<file path="src/rtl/alu_arbiter_ctrl.sv">
`default_nettype none
// ============================================================================
// Module      : alu_arbiter_ctrl
// Description : Round-robin front end that shares one combinational ALU
//               between two valid/ready requesters. Operands are held for a
//               per-op multicycle window (MUL/DIV) and the result is returned
//               through a registered, backpressured response port.
// Revision    : 1.0 - initial release
// ============================================================================
module alu_arbiter_ctrl #(
  parameter int WIDTH      = 64,
  parameter int MUL_CYCLES = 3,
  parameter int DIV_CYCLES = 8
) (
  input  logic             clk,
  input  logic             rst,
  input  logic             req0_valid,
  output logic             req0_ready,
  input  logic [3:0]       req0_ctl,
  input  logic [WIDTH-1:0] req0_a,
  input  logic [WIDTH-1:0] req0_b,
  input  logic             req1_valid,
  output logic             req1_ready,
  input  logic [3:0]       req1_ctl,
  input  logic [WIDTH-1:0] req1_a,
  input  logic [WIDTH-1:0] req1_b,
  output logic [3:0]       alu_ctl,
  output logic [WIDTH-1:0] alu_a,
  output logic [WIDTH-1:0] alu_b,
  input  logic [WIDTH-1:0] alu_out,
  input  logic             alu_zero,
  output logic             rsp_valid,
  input  logic             rsp_ready,
  output logic             rsp_id,
  output logic [WIDTH-1:0] rsp_data,
  output logic             rsp_zero,
  output logic             rsp_err,
  output logic             busy
);

  localparam int MAX_CYC = (MUL_CYCLES > DIV_CYCLES) ? MUL_CYCLES : DIV_CYCLES;
  // Counter runs 0..N-1, so it only needs to hold MAX_CYC-1.
  localparam int CNT_W   = (MAX_CYC > 1) ? $clog2(MAX_CYC) : 1;

  localparam logic [1:0] C_IDLE = 2'd0;
  localparam logic [1:0] C_EXEC = 2'd1;
  localparam logic [1:0] C_RESP = 2'd2;

  localparam logic [3:0] C_OP_BAD = 4'b1000;
  localparam logic [3:0] C_OP_MUL = 4'b1110;
  localparam logic [3:0] C_OP_DIV = 4'b1111;

  localparam logic [CNT_W-1:0] C_MUL_LAST = CNT_W'(MUL_CYCLES - 1);
  localparam logic [CNT_W-1:0] C_DIV_LAST = CNT_W'(DIV_CYCLES - 1);

  logic [1:0]       state_q, state_d;
  logic             prio_q, prio_d;     // 0: req0 wins a tie, 1: req1 wins
  logic             id_q, id_d;
  logic [CNT_W-1:0] cnt_q, cnt_d;
  logic [3:0]       alu_ctl_q, alu_ctl_d;
  logic [WIDTH-1:0] alu_a_q, alu_a_d;
  logic [WIDTH-1:0] alu_b_q, alu_b_d;
  logic [WIDTH-1:0] rsp_data_q, rsp_data_d;
  logic             rsp_zero_q, rsp_zero_d;
  logic             rsp_err_q, rsp_err_d;

  logic             w_idle;
  logic             w_grant0;
  logic             w_grant1;
  logic             w_accept;
  logic             w_err_op;
  logic [CNT_W-1:0] w_last_cnt;
  logic             w_exec_done;

  // Round-robin grant; ready is forced low while reset is asserted.
  always_comb begin
    w_idle   = (state_q == C_IDLE) && !rst;
    w_grant0 = w_idle && req0_valid && (!req1_valid || !prio_q);
    w_grant1 = w_idle && req1_valid && (!req0_valid ||  prio_q);
    w_accept = w_grant0 || w_grant1;
  end

  // Error detection and per-op EXEC length; errors short-circuit to one cycle.
  always_comb begin
    w_err_op = (alu_ctl_q == C_OP_BAD) ||
               ((alu_ctl_q == C_OP_DIV) && (alu_b_q == '0));
    w_last_cnt = '0;
    if (!w_err_op) begin
      if (alu_ctl_q == C_OP_MUL)      w_last_cnt = C_MUL_LAST;
      else if (alu_ctl_q == C_OP_DIV) w_last_cnt = C_DIV_LAST;
    end
    w_exec_done = (state_q == C_EXEC) && (cnt_q == w_last_cnt);
  end

  // FSM state register.
  always_ff @(posedge clk or posedge rst) begin
    if (rst) state_q <= C_IDLE;
    else     state_q <= state_d;
  end

  // FSM next-state logic.
  always_comb begin
    state_d = state_q;
    case (state_q)
      C_IDLE:  if (w_accept)    state_d = C_EXEC;
      C_EXEC:  if (w_exec_done) state_d = C_RESP;
      C_RESP:  if (rsp_ready)   state_d = C_IDLE;
      default:                  state_d = C_IDLE;
    endcase
  end

  // FSM-derived outputs.
  always_comb begin
    req0_ready = w_grant0;
    req1_ready = w_grant1;
    rsp_valid  = (state_q == C_RESP);
    busy       = (state_q != C_IDLE);
  end

  // Datapath next values: capture on accept, count and sample in EXEC.
  always_comb begin
    prio_d     = prio_q;
    id_d       = id_q;
    cnt_d      = cnt_q;
    alu_ctl_d  = alu_ctl_q;
    alu_a_d    = alu_a_q;
    alu_b_d    = alu_b_q;
    rsp_data_d = rsp_data_q;
    rsp_zero_d = rsp_zero_q;
    rsp_err_d  = rsp_err_q;
    if (w_accept) begin
      id_d      = w_grant1;
      prio_d    = w_grant0;   // loser of this round gets priority next
      cnt_d     = '0;
      alu_ctl_d = w_grant1 ? req1_ctl : req0_ctl;
      alu_a_d   = w_grant1 ? req1_a   : req0_a;
      alu_b_d   = w_grant1 ? req1_b   : req0_b;
    end
    if (state_q == C_EXEC) begin
      if (w_exec_done) begin
        cnt_d     = '0;
        rsp_err_d = w_err_op;
        if (w_err_op) begin
          rsp_data_d = (alu_ctl_q == C_OP_BAD) ? '0 : '1;
          rsp_zero_d = 1'b0;
        end else begin
          rsp_data_d = alu_out;
          rsp_zero_d = alu_zero;
        end
      end else begin
        cnt_d = cnt_q + CNT_W'(1);
      end
    end
  end

  // Datapath registers.
  always_ff @(posedge clk or posedge rst) begin
    if (rst) begin
      prio_q     <= 1'b0;
      id_q       <= 1'b0;
      cnt_q      <= '0;
      alu_ctl_q  <= '0;
      alu_a_q    <= '0;
      alu_b_q    <= '0;
      rsp_data_q <= '0;
      rsp_zero_q <= 1'b0;
      rsp_err_q  <= 1'b0;
    end else begin
      prio_q     <= prio_d;
      id_q       <= id_d;
      cnt_q      <= cnt_d;
      alu_ctl_q  <= alu_ctl_d;
      alu_a_q    <= alu_a_d;
      alu_b_q    <= alu_b_d;
      rsp_data_q <= rsp_data_d;
      rsp_zero_q <= rsp_zero_d;
      rsp_err_q  <= rsp_err_d;
    end
  end

  assign alu_ctl  = alu_ctl_q;
  assign alu_a    = alu_a_q;
  assign alu_b    = alu_b_q;
  assign rsp_id   = id_q;
  assign rsp_data = rsp_data_q;
  assign rsp_zero = rsp_zero_q;
  assign rsp_err  = rsp_err_q;

endmodule
`default_nettype wire

</file>
<file path="config.mk">
export PLATFORM = ihp-sg13g2
export DESIGN_NAME = alu_arbiter_ctrl
export DESIGN_NICKNAME = d
export VERILOG_FILES = /design/src/rtl/alu_arbiter_ctrl.sv
export SDC_FILE = /design/constraint.sdc
export NUM_CORES = 1
export LEC_CHECK = 0
export CAP_MARGIN = 10
export CORE_MARGIN = 25
export CORE_UTILIZATION = 36
export CTS_BUF_LIST = sg13g2_buf_2 sg13g2_buf_4 sg13g2_buf_8
export DETAILED_ROUTE_END_ITERATION = 12
export DONT_BUFFER_PORTS = 1
export GPL_TIMING_DRIVEN = 0
export HOLD_SLACK_MARGIN = 0.06
export SYNTH_ARGS = -nofsm -noshare
export SYNTH_HDL_FRONTEND = slang
export SYNTH_SLANG_ARGS = --single-unit
</file>
<file path="constraint.sdc">
create_clock -name clk -period 14.9 [get_ports clk]
set_clock_uncertainty 0.1 [all_clocks]
set_input_delay 2.98 -clock clk [delete_from_list [all_inputs] [get_ports clk]]
set_output_delay 2.98 -clock clk [all_outputs]
set_load 0.02 [all_outputs]
</file>
==> results.md <==
- Post-Synthesis Cells: 1016
- Initial Utilization: 0.3653
- PortBufs: 0
- Width of the die: 275.5 um
- Routability Congestion: 0.6634
- Synth top area share: 0.5487
- Register clock-pin slew on the reported worst setup and hold paths: 0.03 ns
- Final setup viols: 0
- Slew margin rel.: 0.8627
- Die ar.: 0.07589 mm^2
- Post-Route WL: 59.47 mm
- CTS tree: built
- Worst-margin pin slew: 0.3443 ns
- Fin nets: 1498
- Pleak: 1993 nW
- Clock Sinks: 205
- Worst path arrival time: 4.26 ns
- Main synth FF type: dfrbpq_1
- Area grow syn2layout: 8.882%
- RSZ-0062 raised after global routing: false
- MaxCap Viol Count: 0
- IO Pins: 537
- DP Wirelength: 50.97 mm
- Die height: 275.5 um
- # rows: 59
- Worst skew pair latency: 0.27 ns
- GRT Residual Overflow: 0
- HP Class: flop to flop
- Layout Cells excl Fill: 1166
- Largest net degree at the start of global routing: 9
- Layout cell share with drive strength beyond 1: 0.06947
- Post-DR wirelength/cell: 51.00 um
- Max Clk Rate: 136.2 MHz
- Commonest non-fill, non-tap cell in the layout: dfrbpq_1
- Postcts setup bufs: 0
- Root buf cell: buf_8
- Setup CP Type: input pin to output port
- Hold violation count in the final report: 0
- Worst setup EP type: output port
- Syn_nets: 1350
- Final count of pins violating max slew: 0
- Vias/cell: 7.221
- Setup TNS: 0 ns
- DR pass1 iterations: 5
- #FFs+latches synth: 205
- Register area share after synthesis: 0.5487
- Total CTS buffers: 31
- First-pass GRT wire length: 80.76 mm
- Core Box Area: 0.05010 mm^2
- Mapped Area: 0.01830 mm^2
- Number of antenna violations at the first check in global routing: 0
- Top cell type by total area after synthesis: dfrbpq_1
- PostCTS Resize Cnt: 0
- Tot Pwr: 0.002214 W
- CP Data Required Time: 11.82 ns
- Synth cell types: 29
- Total GRT Usage: 0.09871
- Fin crit share: 0.4926
- Maximum vdd drop: 1.549 mV
- 1st-iter DRT viols: 514
- Vias: 8420
- Placed Cells: 1131
- Synth top area cells: dfrbpq_1 55%, o21ai_1 6.6%, and2_1 6.6%, a21oi_1 6.5%, mux2_1 5.7%
- WHS: 0.2279 ns
- Yosys Warn Count: 1
- Max Root-Sink Buffers: 3
- Htree depth: 2
- Number of global-route vias before repair: 8562
- Max-fanout violation count: 0
- P per Cell Area: 111.1 mW/mm^2
- N_diodes: 0
- Status: completed
- Most frequent cells in the layout: 205 x dfrbpq_1, 172 x buf_1, 136 x nand2_1
- Fin crit period: 7.340 ns
- Tapcell Cnt: 0
- Post-DRT Antenna Nets: 0
- Synthesized area per cell: 18.02 um^2
- DRC violations left: 0
- Hold_buf cts: 0
- Startpoint Class: input pin
- Max FO, Critical Path: 8
-- power breakdown --
group	internal [W]	switching, W
Sequential	0.00111	0.000320
Clock	0.000164	0.000141
Combinational	0.000265	0.000216
-- through the flow --
step	area (um^2)	util	setup slack (ns)
6_report	19930	0.3978	7.560
5_1_grt	19930	0.3978	7.387
4_1_cts	19930	0.3978	7.515
3_5_place_dp	19140	0.3820	7.522
3_3_place_gp	18300	0.3653	6.759
2_1_floorplan	18300	-	8.138
-- metal layers --
metal	GRT usage	wire (um)
Metal5	0	56
Metal4	0.003036	2074
Metal3	0.1765	29580
Metal2	0.2191	27760
-- cell type report --
class,count,area (um^2)
buffer,84,887.2
clock buffer,33,778.4
clock inverter,2,12.70
fill,3060,30170
inverter,8,43.55
multi-input combinational,719,7330
sequential,205,10040
timing repair buffer,115,834.6
-- worst paths after layout --
check	slack [ns]	from	cells past startpoint	to
hold / removal	0.23	prio_q	1	prio_q
max in group asynchronous	10.71	rst	7	alu_a[37]
min in group asynchronous	3.09	rst	3	rsp_data[44]
setup reg to reg	12.26	alu_b[47]	11	rsp_data[58]
hold reg to reg	0.23	prio_q	1	prio_q
setup / recovery	7.56	rst	7	req1_ready
-- sequential cells by signal (all words and copies together), names as in the netlist --
register,flops
alu_a,64
alu_b,64
rsp_data,64
alu_ctl,4
cnt_q,3
state_q,2
prio_q,1
rsp_err,1
rsp_id,1
rsp_zero,1
-- cell usage after synthesis, types with 2 or more instances --
cell type and instances:
a21o_1 68, a21oi_1 132, and2_1 133, buf_1 57, buf_16 3, buf_2 12
buf_4 4, buf_8 6, dfrbpq_1 205, dlygate4sd2_1 2, inv_1 8, mux2_1 58
mux2_2 9, nand2_1 136, nand2b_1 4, nand3_1 5, nand4_1 5, nor2_1 6
nor2b_1 3, nor3_1 3, nor4_1 5, nor4_2 12, o21ai_1 134
-- cell families after synthesis --
kind of cell	Yosys count	share of synthesized area
buffers and inverters	92	0.05085
AND/OR/NAND/NOR	316	0.1526
multiplexers	67	0.06731
flip-flops	205	0.5487
AO/OA/AOI/OAI	335	0.1798
XOR/XNOR	1	0.0007930
-- worst max-delay path: stages --
cell     delay, ns
nor3_1        0.14
nand3_1       0.17
inv_1         0.11
buf_1         0.12
buf_1         0.24
buf_1         0.19
buf_1         0.30
Power figures use the tool's default switching activity.
